## src/rtl/cpu_pkg.sv

```systemverilog
// Shared CPU definitions: reset PC, NOP encoding and fetch queue entry type.
// Consumed by the fetch queue and its storage.
package cpu_pkg;

    localparam logic [31:0] RESET_PC  = 32'h0000_3000;
    localparam logic [31:0] NOP_INSTR = 32'h0000_0000;

    typedef struct packed {
        logic [31:0] pc;
        logic [31:0] instr;
    } fetch_entry_t;

endpackage

```

## src/rtl/fq_mem.sv

```systemverilog
// Fetch queue entry storage: one write port, one asynchronous read port.
// Contents are not reset; validity is tracked by the owner.
module fq_mem
    import cpu_pkg::*;
#(
    parameter  int DEPTH = 4,
    localparam int AW    = $clog2(DEPTH)
) (
    input  logic          clk,
    input  logic          we,
    input  logic [AW-1:0] waddr,
    input  fetch_entry_t  wdata,
    input  logic [AW-1:0] raddr,
    output fetch_entry_t  rdata
);

    fetch_entry_t mem [DEPTH];

    always_ff @(posedge clk) begin
        if (we) begin
            mem[waddr] <= wdata;
        end
    end

    assign rdata = mem[raddr];

endmodule

```

## src/rtl/fetch_queue.sv

```systemverilog
// Circular fetch queue between fetch and decode, flushed on redirect.
// Define FETCH_QUEUE_BYPASS_EN for same-cycle pass-through when empty.
module fetch_queue
    import cpu_pkg::*;
#(
    parameter  int DEPTH = 4,
    localparam int AW    = $clog2(DEPTH)
) (
    input  logic          clk,
    input  logic          reset,
    input  logic          in_valid,
    input  logic [31:0]   in_pc,
    input  logic [31:0]   in_instr,
    output logic          in_ready,
    output logic          out_valid,
    output logic [31:0]   out_pc,
    output logic [31:0]   out_instr,
    input  logic          out_ready,
    input  logic          flush,
    output logic [AW:0]   count
);

    localparam logic [AW:0] FULL = (AW + 1)'(DEPTH);

    logic [AW-1:0] wr_ptr;
    logic [AW-1:0] rd_ptr;
    logic [AW:0]   cnt;
    fetch_entry_t  head;
    fetch_entry_t  wdata;
    logic          empty;
    logic          bypass;
    logic          bypass_take;
    logic          push;
    logic          pop;
    logic          wr_en;
    logic          rd_en;

    assign empty = (cnt == '0);

`ifdef FETCH_QUEUE_BYPASS_EN
    assign bypass = empty && in_valid && !flush;
`else
    assign bypass = 1'b0;
`endif

    assign out_valid   = !empty || bypass;
    assign in_ready    = (cnt < FULL) || (out_valid && out_ready);
    assign push        = in_valid && in_ready;
    assign pop         = out_valid && out_ready;
    // A bypassed word consumed this cycle never touches storage.
    assign bypass_take = bypass && out_ready;
    assign wr_en       = push && !flush && !bypass_take;
    assign rd_en       = pop && !bypass_take;
    assign count       = cnt;

    assign wdata.pc    = in_pc;
    assign wdata.instr = in_instr;

    fq_mem #(
        .DEPTH (DEPTH)
    ) u_mem (
        .clk   (clk),
        .we    (wr_en),
        .waddr (wr_ptr),
        .wdata (wdata),
        .raddr (rd_ptr),
        .rdata (head)
    );

    always_comb begin
        out_pc    = RESET_PC;
        out_instr = NOP_INSTR;
        unique case (1'b1)
            bypass: begin
                out_pc    = in_pc;
                out_instr = in_instr;
            end
            !empty: begin
                out_pc    = head.pc;
                out_instr = head.instr;
            end
            default: ;
        endcase
    end

    always_ff @(posedge clk) begin
        if (!reset) begin
            wr_ptr <= '0;
            rd_ptr <= '0;
            cnt    <= '0;
        end else if (flush) begin
            wr_ptr <= '0;
            rd_ptr <= '0;
            cnt    <= '0;
        end else begin
            if (wr_en) begin
                wr_ptr <= wr_ptr + AW'(1);
            end
            if (rd_en) begin
                rd_ptr <= rd_ptr + AW'(1);
            end
            unique case (1'b1)
                (wr_en && !rd_en): cnt <= cnt + (AW + 1)'(1);
                (rd_en && !wr_en): cnt <= cnt - (AW + 1)'(1);
                default: ;
            endcase
        end
    end

endmodule

```

## config.mk

```make
export PLATFORM = asap7
export DESIGN_NAME = fetch_queue
export DESIGN_NICKNAME = d
export VERILOG_FILES = /design/src/rtl/cpu_pkg.sv /design/src/rtl/fq_mem.sv /design/src/rtl/fetch_queue.sv
export SDC_FILE = /design/constraint.sdc
export NUM_CORES = 1
export LEC_CHECK = 0
export ABC_AREA = 1
export BUFFER_PORTS_ARGS = -buffer_cell BUFx3_ASAP7_75t_R
export CAP_MARGIN = 20
export CORE_ASPECT_RATIO = 0.5
export CORE_MARGIN = 1.5
export CORE_UTILIZATION = 60
export CORNER = BC
export CTS_CLUSTER_DIAMETER = 15
export DETAILED_ROUTE_END_ITERATION = 7
export PLACE_DENSITY = 0.9
export SLEW_MARGIN = 40
export SYNTH_ARGS = -nofsm -noshare
export SYNTH_HDL_FRONTEND = slang
export SYNTH_HIERARCHICAL = 1
export SYNTH_MINIMUM_KEEP_SIZE = 0
export SYNTH_SLANG_ARGS = --single-unit
```

## constraint.sdc

```tcl
# times in ps, capacitances in fF
create_clock -name clk -period 445 [get_ports clk]
set_input_delay 44.5 -clock clk [delete_from_list [all_inputs] [get_ports clk]]
set_output_delay 44.5 -clock clk [all_outputs]
set_load 2 [all_outputs]
```

After elaboration in Yosys (flattened, before gate mapping) --
Memories as Yosys holds them, arrays and structs flattened. A register that Yosys moved wholly into a read port is not among the register bits. Cells that the tools add are included.
Word-level totals: input bits 69, bits in writable memories 256, memories 1, output and inout port bits 69, flip-flop bits (word level) 7
Operators by class: bitwise gates (word level) 1, mux-type cells 7, reduce and logical (&&, ||, !) cells 13, order comparisons 1, add/subtract/negate cells 4
Memories:
- u_mem.mem | depth 4, bits a word 64, rd ports 1, clocked after Yosys merged registers in 1, write ports 1, line fq_mem.sv:17 | fetch_entry_t mem [DEPTH];
Operators with widths (number):
- two-way mux 32 bit | 2
- one-hot mux 3 bit (2 select lines) | 1
- logical AND 1 bit | 5
- adder 2 x 1 -> 2 bit (second input constant) | 2
- zero test 1 bit | 4
- two-way mux 2 bit | 2
- adder 3 x 1 -> 3 bit (second input constant) | 1
- zero test 3 bit | 1
- less-than comparator 3 bit (second input constant) | 1
- subtractor 3 x 1 -> 3 bit (second input constant) | 1
- two-way mux 1 bit | 2
- nonzero test 2 bit | 1
- OR reduction 2 bit | 1
- logical OR 1 bit | 1
- NOT 1 bit | 1

Logic depth before layout (Yosys ltp) --
Gate-level depths: netlist of run 1.
word-level depth 9, depth in mapped cells 9, gate-level depth less buffers 7

By module --
Netlist of run 1, hierarchy kept.
Modules (own cells, without submodules):
- fq_mem | instances 1, area each 220.595 sq um, cells an instance 1813
- fetch_queue | instances 1, area each 13.239 sq um, cells an instance 129

Worst setup path after synthesis of run 1 --
OpenSTA, ideal clock, no wires.
path type flip-flop to output port, start register, netlist name rd_ptr[0], end output out_pc[12], setup slack 239.2 ps, data arrival time 161.4 ps, stages on the path, launching flop included 9, path through DFFHQNx1 -> INVx1 -> INVx1 -> BUFx2 -> BUFx3 -> NOR2x1 -> NOR2x1 -> NOR2x1 -> AO21x1
RTL lines:
- end: declaration | line fetch_queue.sv:16 | output logic [31:0] out_pc,

==> metrics.json, run 1 <==
{
  "synthesis.area": {"value": 234, "unit": "sq um"},
  "design.portCount": {"value": 138},
  "power.internal": {"value": 1.57, "unit": "mW"},
  "core.rowCount": {"value": 51},
  "synth_async_sr_flop_share": {"value": 0, "unit": "%"},
  "yosys.area.top_type": {"value": "DFFHQNx1"},
  "hold_path_class": {"value": "input pin to register"},
  "power.leakage": {"value": 156, "unit": "nW"},
  "worst_ep_required_time": {"value": 401, "unit": "ps"},
  "cts.repair_timing.setup_buffer_count": {"value": 0},
  "port-buffer-count": {"value": 137},
  "yosys.cell_count.top_type": {"value": "OAI21x1"},
  "worst_setup_path_end_kind": {"value": "primary output"},
  "yosys.cell_types.count": {"value": 25},
  "grt_start_max_net_pins": {"value": 97},
  "die_w": {"value": 30.9, "unit": "microns"},
  "cts.clk_slew.worst_paths": {"value": 17, "unit": "ps"},
  "drive_above_1_share": {"value": 16.7, "unit": "%"},
  "switching_power_total": {"value": 657, "unit": "uW"},
  "number_of_storage_elements_in_the_synthesis_netlist": {"value": 263},
  "grt_overflow_total": {"value": 0},
  "routabilityCongestion": {"value": 0.537},
  "route.antenna.remaining_nets": {"value": 0},
  "critical_path.cell_chain": {"value": "INVx2 > INVx3 > BUFx6f > OAI21x1 > NOR2x1 > NOR2x1 > AND2x2 > BUFx3"},
  "slowest_cell_on_the_critical_path": {"value": "BUFx6f"},
  "slew_viol_final": {"value": 0},
  "vias_in_the_first_global_route": {"value": 14669},
  "yosys-top-cells-area": {"value": "DFFHQNx1, OAI21x1, NOR2x1"},
  "cts_made_buffers": {"value": 14},
  "core": {"value": 384, "unit": "sq um"},
  "final_hold_viol_count": {"value": 0},
  "layout.core_utilization": {"value": 66.0, "unit": "%"},
  "drt-initial-drc-count": {"value": 186},
  "drt-wirelength-per-cell": {"value": 1.96, "unit": "microns"},
  "final.period_utilization": {"value": 78.4, "unit": "%"},
  "chipHeight": {"value": 17.0, "unit": "microns"},
  "synth_flop_cell": {"value": "DFFHQNx1"},
  "sw_frac_of_total": {"value": 29.5, "unit": "%"},
  "dpl_wire_length": {"value": 2.71, "unit": "mm"},
  "ys_warn_count": {"value": 33},
  "via_count": {"value": 15394},
  "peakVddDrop": {"value": 3.39, "unit": "mV"},
  "maximum_clock_frequency": {"value": 2870, "unit": "MHz"},
  "rsz_0062_raised_after_global_routing": {"value": "no"},
  "critical_path_peak_fanout": {"value": 48},
  "route.detailed.vias_per_inst": {"value": 7.05},
  "finish.net_count": {"value": 2116},
  "synth.avg_cell_area": {"value": 0.120, "unit": "sq um"},
  "first_pass_iters": {"value": 4},
  "timing.final.setup_violations": {"value": 0},
  "area.growth.synth_to_final": {"value": 8.29, "unit": "%"},
  "setup.worst_path.start_class": {"value": "register"},
  "critPathKind": {"value": "register to primary output"},
  "cp_data_arrival_time": {"value": 304, "unit": "ps"},
  "worst_clock_skew": {"value": 5.62, "unit": "ps"},
  "cts_tree": {"value": "built"},
  "fp.dieArea": {"value": 524, "unit": "sq um"},
  "timing.critical_path.slowest_cell_delay": {"value": 48, "unit": "ps"},
  "outcome": {"value": "finished, final reports clean"},
  "clock_tree.buffer_depth": {"value": 3},
  "pwr-share-clk": {"value": 29.7, "unit": "%"},
  "cts_sinks": {"value": 263},
  "root_buffer": {"value": "BUFx8"},
  "post_cts_hold_buffer_count": {"value": 62},
  "max-cap-violations": {"value": 0},
  "fraction_of_post_synthesis_cell_area_in_the_top_cell_type_by_area": {"value": 32.8, "unit": "%"},
  "synth_sequential_area_ratio": {"value": 32.8, "unit": "%"},
  "fillCellCount": {"value": 1813},
  "cellPowerDensity": {"value": 8800, "unit": "nW/um^2"},
  "initial_utilization": {"value": 60.9, "unit": "%"},
  "max_slew.worst_pin.slew": {"value": 239, "unit": "ps"},
  "syn-num-nets": {"value": 2011},
  "antenna_cells_inserted": {"value": 0},
  "totalWireLength": {"value": 4.28, "unit": "mm"},
  "synth.top_cells.by_count": {"value": "OAI21x1, INVx1, NOR2x1"},
  "wire_length_of_the_first_global_routing_pass": {"value": 6.92, "unit": "mm"},
  "maxSlewHeadroom": {"value": 25.4, "unit": "%"},
  "critical-path-top-cell-by-count": {"value": "NOR2x1"},
  "cts_repair_resize_count": {"value": 0},
  "detail_route.drc_violations": {"value": 0},
  "fin_crit": {"value": 349, "unit": "ps"},
  "combinationalPowerShare": {"value": 20.1, "unit": "%"},
  "syn_inst": {"value": 1942},
  "grt_use_total": {"value": 9.83, "unit": "%"},
  "setup_total_negative_slack": {"value": 0, "unit": "ps"},
  "power_frac_seq": {"value": 50.2, "unit": "%"},
  "cts-htree-levels": {"value": 1},
  "clock_latency_late_sink": {"value": 63, "unit": "ps"}
}
## power groups by stage
| stage | clock (mW) | combinational, mW | sequential, mW |
|---|---|---|---|
| finish | 0.663 | 0.448 | 1.12 |
| global route | 0.687 | 0.472 | 1.12 |
| global placement | 0 | 0.428 | 1.15 |
| detailed placement | 0 | 0.433 | 1.15 |
| floorplan | 0 | 0.365 | 1.14 |
| CTS | 0.665 | 0.448 | 1.12 |
## cell usage in the layout, fill, tap and decap left out, types with 6 or more instances in the layout
| master | instances |
|---|---|
| OAI21x1 | 514 |
| INVx1 | 330 |
| NOR2x1 | 326 |
| DFFHQNx1 | 263 |
| BUFx3 | 147 |
| NAND2x1 | 133 |
| NAND3x1 | 130 |
| BUFx2 | 65 |
| AND2x2 | 64 |
| BUFx6f | 19 |
| BUFx16f | 17 |
| NAND2x2 | 6 |
## worst max-delay path, delay by kind of cell, from the launching register on
kind,cells,cell delay (ps)
AOI/OAI and AO/OA,1,21
buffers and inverters,4,102
DFF,1,43
and+or+nand+nor,3,37
## cells by family (layout without fill, tap and decap cells)
| logic type | after synthesis | in the layout | share of synthesized area (%) |
|---|---|---|---|
| simple gates | 666 | 666 | 29.1 |
| compound gates | 525 | 525 | 26.1 |
| buf+inv | 485 | 598 | 11.7 |
| flops | 263 | 263 | 32.8 |
| xor+xnor | 3 | 3 | 0.218 |
## per-layer routing
| layer | routed length (microns) | GRT usage (%) |
|---|---|---|
| M2 | 1530 | 21.6 |
| M3 | 2260 | 22.0 |
| M4 | 368 | 1.88 |
| M5 | 129 | 1.73 |
| M6 | 0 | 0 |
| M7 | 0 | 0 |
## layout make-up
cell class                      count  area (sq um)  area share, %
Multi-Input combinational cell   1194           130           51.3
Sequential cell                   263          76.7           30.3
Timing Repair Buffer              235          21.9           8.65
Inverter                          339          15.2           5.99
Clock buffer                       22          5.58           2.21
Tap cell                          128          3.73           1.47
Clock inverter                      2         0.175         0.0691
## metrics by stage
| stage | area (sq um) | instances | hold slack [ps] | power [mW] | setup slack [ps] |
|---|---|---|---|---|---|
| floorplan | 234 | 1942 | 43.7 | 1.51 | 239 |
| detailed placement | 241 | 2090 | 44.6 | 1.58 | 166 |
| global placement | 241 | 2090 | 44.3 | 1.57 | 171 |
| finish | 253 | 2183 | 7.29 | 2.23 | 96.2 |
| global route | 253 | 2183 | 3.88 | 2.28 | 86.8 |
| CTS | 251 | 2176 | 0.128 | 2.23 | 102 |
## path summary, 6_finish.rpt
check | start | depth (start not counted) | slack (ps) | endpoint
worst min-delay path | reset | 3 | 7 | rd_ptr[1]$_SDFFE_PP0P_
worst max register to register | count[2]$_SDFFE_PP0P_ | 8 | 144 | u_mem/mem[3][18]$_DFFE_PP_
worst max-delay path | rd_ptr[1]$_SDFFE_PP0P_ | 8 | 96 | out_instr[25]
worst min register to register | u_mem/mem[3][32]$_DFFE_PP_ | 3 | 44 | u_mem/mem[3][32]$_DFFE_PP_
## state kept, by name, summed over array words and instances (netlist names)
register / count
u_mem/mem: 256
count: 3
wr_ptr: 2
rd_ptr: 2
Power figures use the tool's default switching activity.
==> run 2, diff against run 1 <==
ABC_AREA = 0   (was 1)
PLACE_DENSITY = 0.91   (was 0.9)
clock period = 325 ps   (was 445 ps; I/O delays follow)
==> run 2 against run 1 <==
  * Sequential share of layout area is 5.9 points higher
  * Utilization increased by 1.8 points
  * Critical path depth is 2 lower
  * Combinational power rose by 34%
  * Setup slack worse by 86 ps
  * Final cell count shrank 15%
  * Synthesized cell count shrank 20%
  * Area after synthesis down 18%
  * Die area fell by 16%
  * Cell area fell by 16%
  * First-iteration DRC count up 130%
  * Non-clock buffer count is 69 higher
  * Largest cell class unchanged
==> metrics.json, run 2 <==
{
  "cts_made_buffers": {"value": 14, "change": "unchanged"},
  "worst_hold_path.num_cells": {"value": 4, "change": "was 3"},
  "timing.final.setup_violations": {"value": 0, "change": "unchanged"},
  "final.period_utilization": {"value": 96.9, "unit": "%"},
  "rsz_0062_raised_after_global_routing": {"value": "no", "change": "unchanged"},
  "root_buffer": {"value": "BUFx8", "change": "unchanged"},
  "design.portCount": {"value": 138, "change": "unchanged"},
  "synth_sequential_area_ratio": {"value": 40.2, "unit": "%", "change": "was 32.8%"},
  "finish.net_count": {"value": 1796, "change": "was 2116"},
  "max-cap-violations": {"value": 0, "change": "unchanged"},
  "grt_overflow_total": {"value": 0, "change": "unchanged"},
  "critical_path_peak_fanout": {"value": 56, "change": "was 48"},
  "max_slew.worst_pin.slew": {"value": 239, "unit": "ps", "change": "about the same"},
  "route.detailed.vias_per_inst": {"value": 7.84, "change": "was 7.05"},
  "most_frequent_cells_in_the_layout": {"value": "DFFHQNx1, INVx1, OA21x2, BUFx3, BUFx2", "change": "was OAI21x1, INVx1, NOR2x1, DFFHQNx1, BUFx3"},
  "power.total": {"value": 3.08, "unit": "mW", "change": "was 2.23 mW"},
  "maximum_clock_frequency": {"value": 3170, "unit": "MHz"},
  "die_w": {"value": 28.2, "unit": "microns", "change": "was 30.9 microns"},
  "vias_in_the_first_global_route": {"value": 13704, "change": "was 14669"},
  "antenna_cells_inserted": {"value": 0, "change": "unchanged"},
  "switching_power_total": {"value": 757, "unit": "uW", "change": "was 657 uW"},
  "cts-htree-levels": {"value": 1, "change": "unchanged"},
  "synth_flop_cell": {"value": "DFFHQNx1", "change": "unchanged"},
  "yosys-top-cells-area": {"value": "DFFHQNx1, OA21x2, NAND2x1", "change": "was DFFHQNx1, OAI21x1, NOR2x1"},
  "combinationalPowerShare": {"value": 19.4, "unit": "%", "change": "was 20.1%"},
  "timing.hold.worst_endpoint": {"value": "u_mem/mem[2][46]$_DFFE_PP_", "change": "was rd_ptr[1]$_SDFFE_PP0P_"},
  "synth.top_cells.by_count": {"value": "DFFHQNx1, INVx1, OA21x2", "change": "was OAI21x1, INVx1, NOR2x1"},
  "number_of_storage_elements_in_the_synthesis_netlist": {"value": 263, "change": "unchanged"},
  "layout_commonest_cell": {"value": "DFFHQNx1", "change": "was OAI21x1"},
  "cts.clk_slew.worst_paths": {"value": 17, "unit": "ps", "change": "about the same"},
  "area.growth.synth_to_final": {"value": 11.0, "unit": "%", "change": "was 8.29%"},
  "multiInputGateArea": {"value": 90.6, "unit": "sq um", "change": "was 130 sq um"},
  "synthesis.area": {"value": 191, "unit": "sq um", "change": "was 234 sq um"},
  "fp.dieArea": {"value": 441, "unit": "sq um", "change": "was 524 sq um"},
  "grt_start_max_net_pins": {"value": 109, "change": "was 97"},
  "core.rowCount": {"value": 46, "change": "was 51"},
  "drt-wirelength-per-cell": {"value": 2.30, "unit": "microns", "change": "was 1.96 microns"},
  "timing.rr.end": {"value": "u_mem/mem[1][26]$_DFFE_PP_", "change": "was u_mem/mem[3][18]$_DFFE_PP_"},
  "peakVddDrop": {"value": 7.03, "unit": "mV", "change": "was 3.39 mV"},
  "fin_crit": {"value": 315, "unit": "ps"},
  "largest_register_ff_count": {"value": 256, "change": "unchanged"},
  "setup.worst_path.start_class": {"value": "register", "change": "unchanged"},
  "synth_async_sr_flop_share": {"value": 0, "unit": "%", "change": "unchanged"},
  "grt_use_total": {"value": 11.3, "unit": "%", "change": "was 9.83%"},
  "route.antenna.remaining_nets": {"value": 0, "change": "unchanged"},
  "ff2ff_path_depth": {"value": 6, "change": "was 8"},
  "drive_above_1_share": {"value": 43.6, "unit": "%", "change": "was 16.7%"},
  "core": {"value": 313, "unit": "sq um", "change": "was 384 sq um"},
  "chipHeight": {"value": 15.6, "unit": "microns", "change": "was 17.0 microns"},
  "sw_frac_of_total": {"value": 24.5, "unit": "%", "change": "was 29.5%"},
  "power.internal": {"value": 2.33, "unit": "mW", "change": "was 1.57 mW"},
  "port-buffer-count": {"value": 137, "change": "unchanged"},
  "fillCellCount": {"value": 1355, "change": "was 1813"},
  "slew_viol_final": {"value": 0, "change": "unchanged"},
  "cts_tree": {"value": "built", "change": "unchanged"},
  "wire_length_of_the_first_global_routing_pass": {"value": 6.70, "unit": "mm", "change": "was 6.92 mm"},
  "outcome": {"value": "finished, final reports clean", "change": "unchanged"},
  "detail_route.drc_violations": {"value": 0, "change": "unchanged"},
  "yosys.cell_count.top_type": {"value": "DFFHQNx1", "change": "was OAI21x1"},
  "totalWireLength": {"value": 4.26, "unit": "mm", "change": "was 4.28 mm"},
  "synth.avg_cell_area": {"value": 0.123, "unit": "sq um", "change": "was 0.120 sq um"},
  "reg_to_reg_setup_timing_slack": {"value": 47, "unit": "ps", "change": "was 144 ps"},
  "fraction_of_post_synthesis_cell_area_in_the_top_cell_type_by_area": {"value": 40.2, "unit": "%", "change": "was 32.8%"},
  "syn_inst": {"value": 1547, "change": "was 1942"},
  "first_pass_iters": {"value": 4, "change": "unchanged"},
  "clock_latency_late_sink": {"value": 65, "unit": "ps", "change": "was 63 ps"},
  "hold_path_class": {"value": "input pin to register", "change": "unchanged"},
  "drt-initial-drc-count": {"value": 422, "change": "was 186"},
  "cts_sinks": {"value": 263, "change": "unchanged"},
  "clock_tree.buffer_depth": {"value": 3, "change": "unchanged"},
  "yosys.cell_types.count": {"value": 29, "change": "was 25"},
  "setup_total_negative_slack": {"value": 0, "unit": "ps", "change": "unchanged"},
  "yosys.area.top_type": {"value": "DFFHQNx1", "change": "unchanged"},
  "seq_area": {"value": 76.7, "unit": "sq um", "change": "about the same"},
  "maxSlewHeadroom": {"value": 25.3, "unit": "%", "change": "was 25.4%"},
  "via_count": {"value": 14520, "change": "was 15394"},
  "pwr-share-clk": {"value": 30.5, "unit": "%", "change": "was 29.7%"},
  "worst_setup_path_end_kind": {"value": "primary output", "change": "unchanged"},
  "rr_startpoint": {"value": "count[2]$_SDFFE_PP0P_", "change": "unchanged"},
  "power_frac_seq": {"value": 50.1, "unit": "%", "change": "was 50.2%"},
  "initial_utilization": {"value": 61.1, "unit": "%", "change": "was 60.9%"},
  "hold_start": {"value": "in_pc[14]", "change": "was reset"},
  "largest_register": {"value": "u_mem/mem", "change": "unchanged"},
  "cellPowerDensity": {"value": 14500, "unit": "nW/um^2", "change": "was 8800 nW/um^2"},
  "syn-num-nets": {"value": 1616, "change": "was 2011"},
  "cp_data_arrival_time": {"value": 283, "unit": "ps", "change": "was 304 ps"},
  "routabilityCongestion": {"value": 0.593, "change": "was 0.537"},
  "critPathKind": {"value": "register to primary output", "change": "unchanged"},
  "dpl_wire_length": {"value": 2.46, "unit": "mm", "change": "was 2.71 mm"},
  "power.leakage": {"value": 145, "unit": "nW", "change": "was 156 nW"},
  "final_hold_viol_count": {"value": 0, "change": "unchanged"},
  "worst_clock_skew": {"value": 7.10, "unit": "ps", "change": "was 5.62 ps"},
  "ys_warn_count": {"value": 33, "change": "unchanged"},
  "worst_ep_required_time": {"value": 293, "unit": "ps", "change": "was 401 ps"}
}
-- run 2: worst max-delay path by stage --
stage,from,end
finish,rd_ptr[1]$_SDFFE_PP0P_,out_pc[18]
global route,rd_ptr[1]$_SDFFE_PP0P_,out_pc[25]
CTS,rd_ptr[1]$_SDFFE_PP0P_,out_pc[2]
detailed placement,count[2]$_SDFFE_PP0P_,u_mem/mem[3][27]$_DFFE_PP_
global placement,count[2]$_SDFFE_PP0P_,u_mem/mem[3][27]$_DFFE_PP_
floorplan,count[2]$_SDFFE_PP0P_,u_mem/mem[1][10]$_DFFE_PP_
-- run 2: cells by family after synthesis --
family | count (synthesis) | synth area share, %
buffers and inverters | 348 | 12.4
DFF | 263 | 40.2
xor gates and xnor gates | 2 | 0.183
and+or+nand+nor | 474 | 22.8
AOI/OAI and AO/OA | 460 | 24.4
-- run 2: what timing repair did --
item / CTS / global route
hold buffers: 134 / 0
setup buffers: 0 / 2
endpoints found under the setup margin: 0 / 45
hold endpoints to repair: 183 / 0
gates resized for setup: 0 / 3
-- run 2: area by class of cell --
cell class	instances	area share [%]
Clock inverter	4	0.255
Timing Repair Buffer	304	12.2
Clock buffer	20	2.66
Inverter	207	4.35
Tap cell	116	1.60
Sequential cell	263	36.2
Timing Repair inverter	1	0.0275
Multi-Input combinational cell	936	42.7
-- run 2: layer usage --
metal / GRT usage [%] / share of wire [%] / vias up / wire (microns)
M1: - / - / 5526 / -
M2: 25.1 / 33 / 7669 / 1430
M3: 24.7 / 52 / 1138 / 2200
M4: 2.02 / 11 / 187 / 473
M5: 2.57 / 3.8 / 0 / 163
M6: 0 / 0 / 0 / 0
M7: 0 / 0 / - / 0
-- run 2: metrics by stage --
| step | area (sq um) | cells | hold slack (ps) | util (%) | setup WS, ps |
|---|---|---|---|---|---|
| floorplan | 191 | 1547 | 36.1 | - | 119 |
| global placement | 196 | 1690 | 46.0 | 62.6 | 64.2 |
| detailed placement | 196 | 1690 | 46.1 | 62.6 | 60.2 |
| CTS | 212 | 1848 | 2.82 | 67.7 | 3.37 |
| global route | 212 | 1851 | 1.11 | 67.8 | 3.41 |
| finish | 212 | 1851 | 3.65 | 67.8 | 9.98 |
-- run 2: worst max-delay path: stages (launching register included) --
cell,delay (ps)
DFFHQNx2,50
INVx5,16
BUFx24,27
OA211x2,43
AO21x2,18
AND2x2,14
BUFx3,14
-- run 2: power by group through the flow --
| stage | clock, mW | sequential [mW] | combinational [mW] |
|---|---|---|---|
| finish | 0.939 | 1.55 | 0.599 |
| global route | 0.968 | 1.55 | 0.621 |
| CTS | 0.932 | 1.55 | 0.593 |
| detailed placement | 0 | 1.59 | 0.552 |
| global placement | 0 | 1.58 | 0.543 |
| floorplan | 0 | 1.58 | 0.463 |
==> run 3, diff against run 2 <==
CORE_MARGIN = default   (was 1.5)
==> run 3 against run 2 <==
  * Clock power rose by 1%
  * Setup slack better by 0.051 ps
  * Wire length shrank 3.9%
  * Flip-flop and latch count is the same
  * Sequential power barely moved
  * Final cell count about the same
  * Critical path depth rose by 1
  * Die area is 9.7% lower
  * Register-to-register slack is essentially flat
  * Clock skew fell by 0.45 ps
  * Cell area fell by 0.18%
  * Largest cell class unchanged
==> metrics.json, run 3 (synthesis results as in run 2) <==
{
  "outcome": {"value": "finished, final reports clean", "change": "unchanged"},
  "critical_path_peak_fanout": {"value": 40, "change": "was 56"},
  "clock_latency_late_sink": {"value": 64, "unit": "ps", "change": "was 65 ps"},
  "finish.instance_area": {"value": 212, "unit": "sq um", "change": "about the same"},
  "grt_start_max_net_pins": {"value": 86, "change": "was 109"},
  "design.portCount": {"value": 138, "change": "unchanged"},
  "cts.clk_slew.worst_paths": {"value": 19, "unit": "ps", "change": "was 17 ps"},
  "m2_length": {"value": 1.39, "unit": "mm", "change": "was 1.43 mm"},
  "layout.cells.non_filler": {"value": 1852, "change": "was 1851"},
  "drt-wirelength-per-cell": {"value": 2.21, "unit": "microns", "change": "was 2.30 microns"},
  "hold_path_class": {"value": "input pin to register", "change": "unchanged"},
  "max-cap-violations": {"value": 0, "change": "unchanged"},
  "detail_route.drc_violations": {"value": 0, "change": "unchanged"},
  "worst_clock_skew": {"value": 6.65, "unit": "ps", "change": "was 7.10 ps"},
  "cts-htree-levels": {"value": 1, "change": "unchanged"},
  "routabilityCongestion": {"value": 0.604, "change": "was 0.593"},
  "layout_commonest_cell": {"value": "DFFHQNx1", "change": "unchanged"},
  "cp_data_arrival_time": {"value": 282, "unit": "ps", "change": "was 283 ps"},
  "power.total": {"value": 3.09, "unit": "mW", "change": "was 3.08 mW"},
  "critical_path.n_buffers_inverters": {"value": 3, "change": "unchanged"},
  "antenna_cells_inserted": {"value": 0, "change": "unchanged"},
  "maxSlewHeadroom": {"value": 50.3, "unit": "%", "change": "was 25.3%"},
  "core": {"value": 313, "unit": "sq um", "change": "unchanged"},
  "cp_top_family": {"value": "buffers and inverters", "change": "was compound AO/OA/AOI/OAI gates"},
  "final_hold_viol_count": {"value": 0, "change": "unchanged"},
  "setup_total_negative_slack": {"value": 0, "unit": "ps", "change": "unchanged"},
  "fp.dieArea": {"value": 398, "unit": "sq um", "change": "was 441 sq um"},
  "timing.final.setup_violations": {"value": 0, "change": "unchanged"},
  "vias_in_the_first_global_route": {"value": 13705, "change": "was 13704"},
  "most_frequent_cells_in_the_layout": {"value": "DFFHQNx1, INVx1, OA21x2, BUFx3, BUFx2", "change": "unchanged"},
  "totalWireLength": {"value": 4.10, "unit": "mm", "change": "was 4.26 mm"},
  "port-buffer-count": {"value": 137, "change": "unchanged"},
  "critPathKind": {"value": "register to primary output", "change": "unchanged"},
  "peakVddDrop": {"value": 5.78, "unit": "mV", "change": "was 7.03 mV"},
  "finish.net_count": {"value": 1797, "change": "was 1796"},
  "cts.repair_timing.setup_buffer_count": {"value": 0, "change": "unchanged"},
  "grt_overflow_total": {"value": 0, "change": "unchanged"},
  "dpl-instance-area": {"value": 196, "unit": "sq um", "change": "about the same"},
  "worst_setup_path_end_kind": {"value": "primary output", "change": "unchanged"},
  "via_count": {"value": 14483, "change": "was 14520"},
  "cts_made_buffers": {"value": 14, "change": "unchanged"},
  "area.growth.synth_to_final": {"value": 10.8, "unit": "%", "change": "was 11.0%"},
  "dp.cells": {"value": 1694, "change": "was 1690"},
  "timing.critical_path.slowest_cell_delay": {"value": 47, "unit": "ps", "change": "was 50 ps"},
  "cts_sinks": {"value": 263, "change": "unchanged"},
  "dr_wl_m3": {"value": 2.08, "unit": "mm", "change": "was 2.20 mm"},
  "route.detailed.vias_per_inst": {"value": 7.82, "change": "was 7.84"},
  "grt_use_total": {"value": 12.2, "unit": "%", "change": "was 11.3%"},
  "cts_tree": {"value": "built", "change": "unchanged"},
  "fin_hold_ws": {"value": 4.46, "unit": "ps", "change": "was 3.65 ps"},
  "cellPowerDensity": {"value": 14600, "unit": "nW/um^2", "change": "was 14500 nW/um^2"},
  "fin_crit": {"value": 315, "unit": "ps", "change": "about the same"},
  "largest_register": {"value": "u_mem/mem", "change": "unchanged"},
  "rsz_0062_raised_after_global_routing": {"value": "no", "change": "unchanged"},
  "chipHeight": {"value": 14.6, "unit": "microns", "change": "was 15.6 microns"},
  "core.rowCount": {"value": 46, "change": "unchanged"},
  "slew_viol_final": {"value": 0, "change": "unchanged"},
  "drive_above_1_share": {"value": 43.5, "unit": "%", "change": "was 43.6%"},
  "clock_tree.buffer_depth": {"value": 3, "change": "unchanged"},
  "fillCellCount": {"value": 1352, "change": "was 1355"},
  "route.m4.wl": {"value": 490, "unit": "microns", "change": "was 473 microns"},
  "first_pass_iters": {"value": 4, "change": "unchanged"},
  "worst_ep_required_time": {"value": 293, "unit": "ps", "change": "about the same"},
  "final.period_utilization": {"value": 96.9, "unit": "%", "change": "about the same"},
  "die_w": {"value": 27.2, "unit": "microns", "change": "was 28.2 microns"},
  "root_buffer": {"value": "BUFx8", "change": "unchanged"},
  "setup.worst_path.start_class": {"value": "register", "change": "unchanged"},
  "slowest_cell_on_the_critical_path": {"value": "DFFHQNx1", "change": "was DFFHQNx2"},
  "largest_register_ff_count": {"value": 256, "change": "unchanged"},
  "initial_utilization": {"value": 61.1, "unit": "%", "change": "unchanged"},
  "drt-initial-drc-count": {"value": 276, "change": "was 422"},
  "power.leakage": {"value": 145, "unit": "nW", "change": "about the same"},
  "maximum_clock_frequency": {"value": 3170, "unit": "MHz", "change": "about the same"},
  "route.antenna.remaining_nets": {"value": 0, "change": "unchanged"},
  "max_slew.worst_pin.slew": {"value": 159, "unit": "ps", "change": "was 239 ps"},
  "dpl_wire_length": {"value": 2.47, "unit": "mm", "change": "was 2.46 mm"},
  "critical_path.cell_chain": {"value": "INVx3 > BUFx4f > NAND2x1 > OA211x2 > AO21x2 > AND2x2 > BUFx3", "change": "was INVx5 > BUFx24 > OA211x2 > AO21x2 > AND2x2 > BUFx3"},
  "wire_length_of_the_first_global_routing_pass": {"value": 6.52, "unit": "mm", "change": "was 6.70 mm"}
}
run 3: cell types whose count changed in the layout (fill, tap and decap cells not counted), moves of 2 or more:
cell / change
BUFx4f: +5
BUFx12: +2
BUFx24: -2
BUFx3: +2
BUFx6f: -2
run 3: final timing paths:
check / from / to / slack [ps] / cells after the start
hold reg to reg: u_mem/mem[0][52]$_DFFE_PP_ / u_mem/mem[0][52]$_DFFE_PP_ / 47 / 2
setup / recovery: rd_ptr[1]$_SDFFE_PP0P_ / out_pc[20] / 10 / 7
setup reg to reg: wr_ptr[1]$_SDFFE_PP0P_ / u_mem/mem[0][54]$_DFFE_PP_ / 47 / 5
hold / removal: in_instr[13] / u_mem/mem[2][13]$_DFFE_PP_ / 4 / 4
run 3: power breakdown:
part	internal, mW	leakage, nW	total [mW]	switching, mW
Sequential	1.48	38.7	1.54	0.0613
Combinational	0.344	100	0.597	0.252
Clock	0.508	5.99	0.949	0.441
Total	2.34	145	3.09	0.755
run 3: worst reg2reg max path, stage by stage, from the launching register on:
cell      delay [ps]
DFFHQNx1          49
INVx3             31
BUFx6f            47
BUFx6f            90
OR4x1             44
OA21x2            14
run 3: layout make-up:
type / instances / area, sq um / area share, %
Clock buffer: 22 / 5.82 / 2.75
Clock inverter: 2 / 0.292 / 0.138
Inverter: 207 / 9.20 / 4.35
Multi-Input combinational cell: 936 / 90.6 / 42.8
Sequential cell: 263 / 76.7 / 36.2
Tap cell: 116 / 3.38 / 1.60
Timing Repair Buffer: 306 / 25.6 / 12.1
run 3: metal layers:
| layer | vias to the layer above | global-route usage [%] | part of all wire (%) |
|---|---|---|---|
| M1 | 5526 | - | - |
| M2 | 7657 | 27.2 | 34 |
| M3 | 1133 | 26.6 | 51 |
| M4 | 167 | 2.59 | 12 |
| M5 | 0 | 2.39 | 3.3 |
| M6 | 0 | 0 | 0 |
| M7 | - | 0 | 0 |
run 3: timing repair:
| action | 4_1_cts | 5_1_grt |
|---|---|---|
| setup endpoints to repair | 0 | 12 |
| endpoints found under the hold margin | 172 | 0 |
| hold buffers | 134 | 0 |
| gates resized for setup | 0 | 6 |
run 3: metrics by stage:
stage                     util, %  setup slack (ps)
after detailed placement     62.6              69.0
final                        67.7              10.0
after global routing         67.7              3.93
after global placement       62.6              70.7
after floorplan                 -               119
after CTS                    67.7              7.82
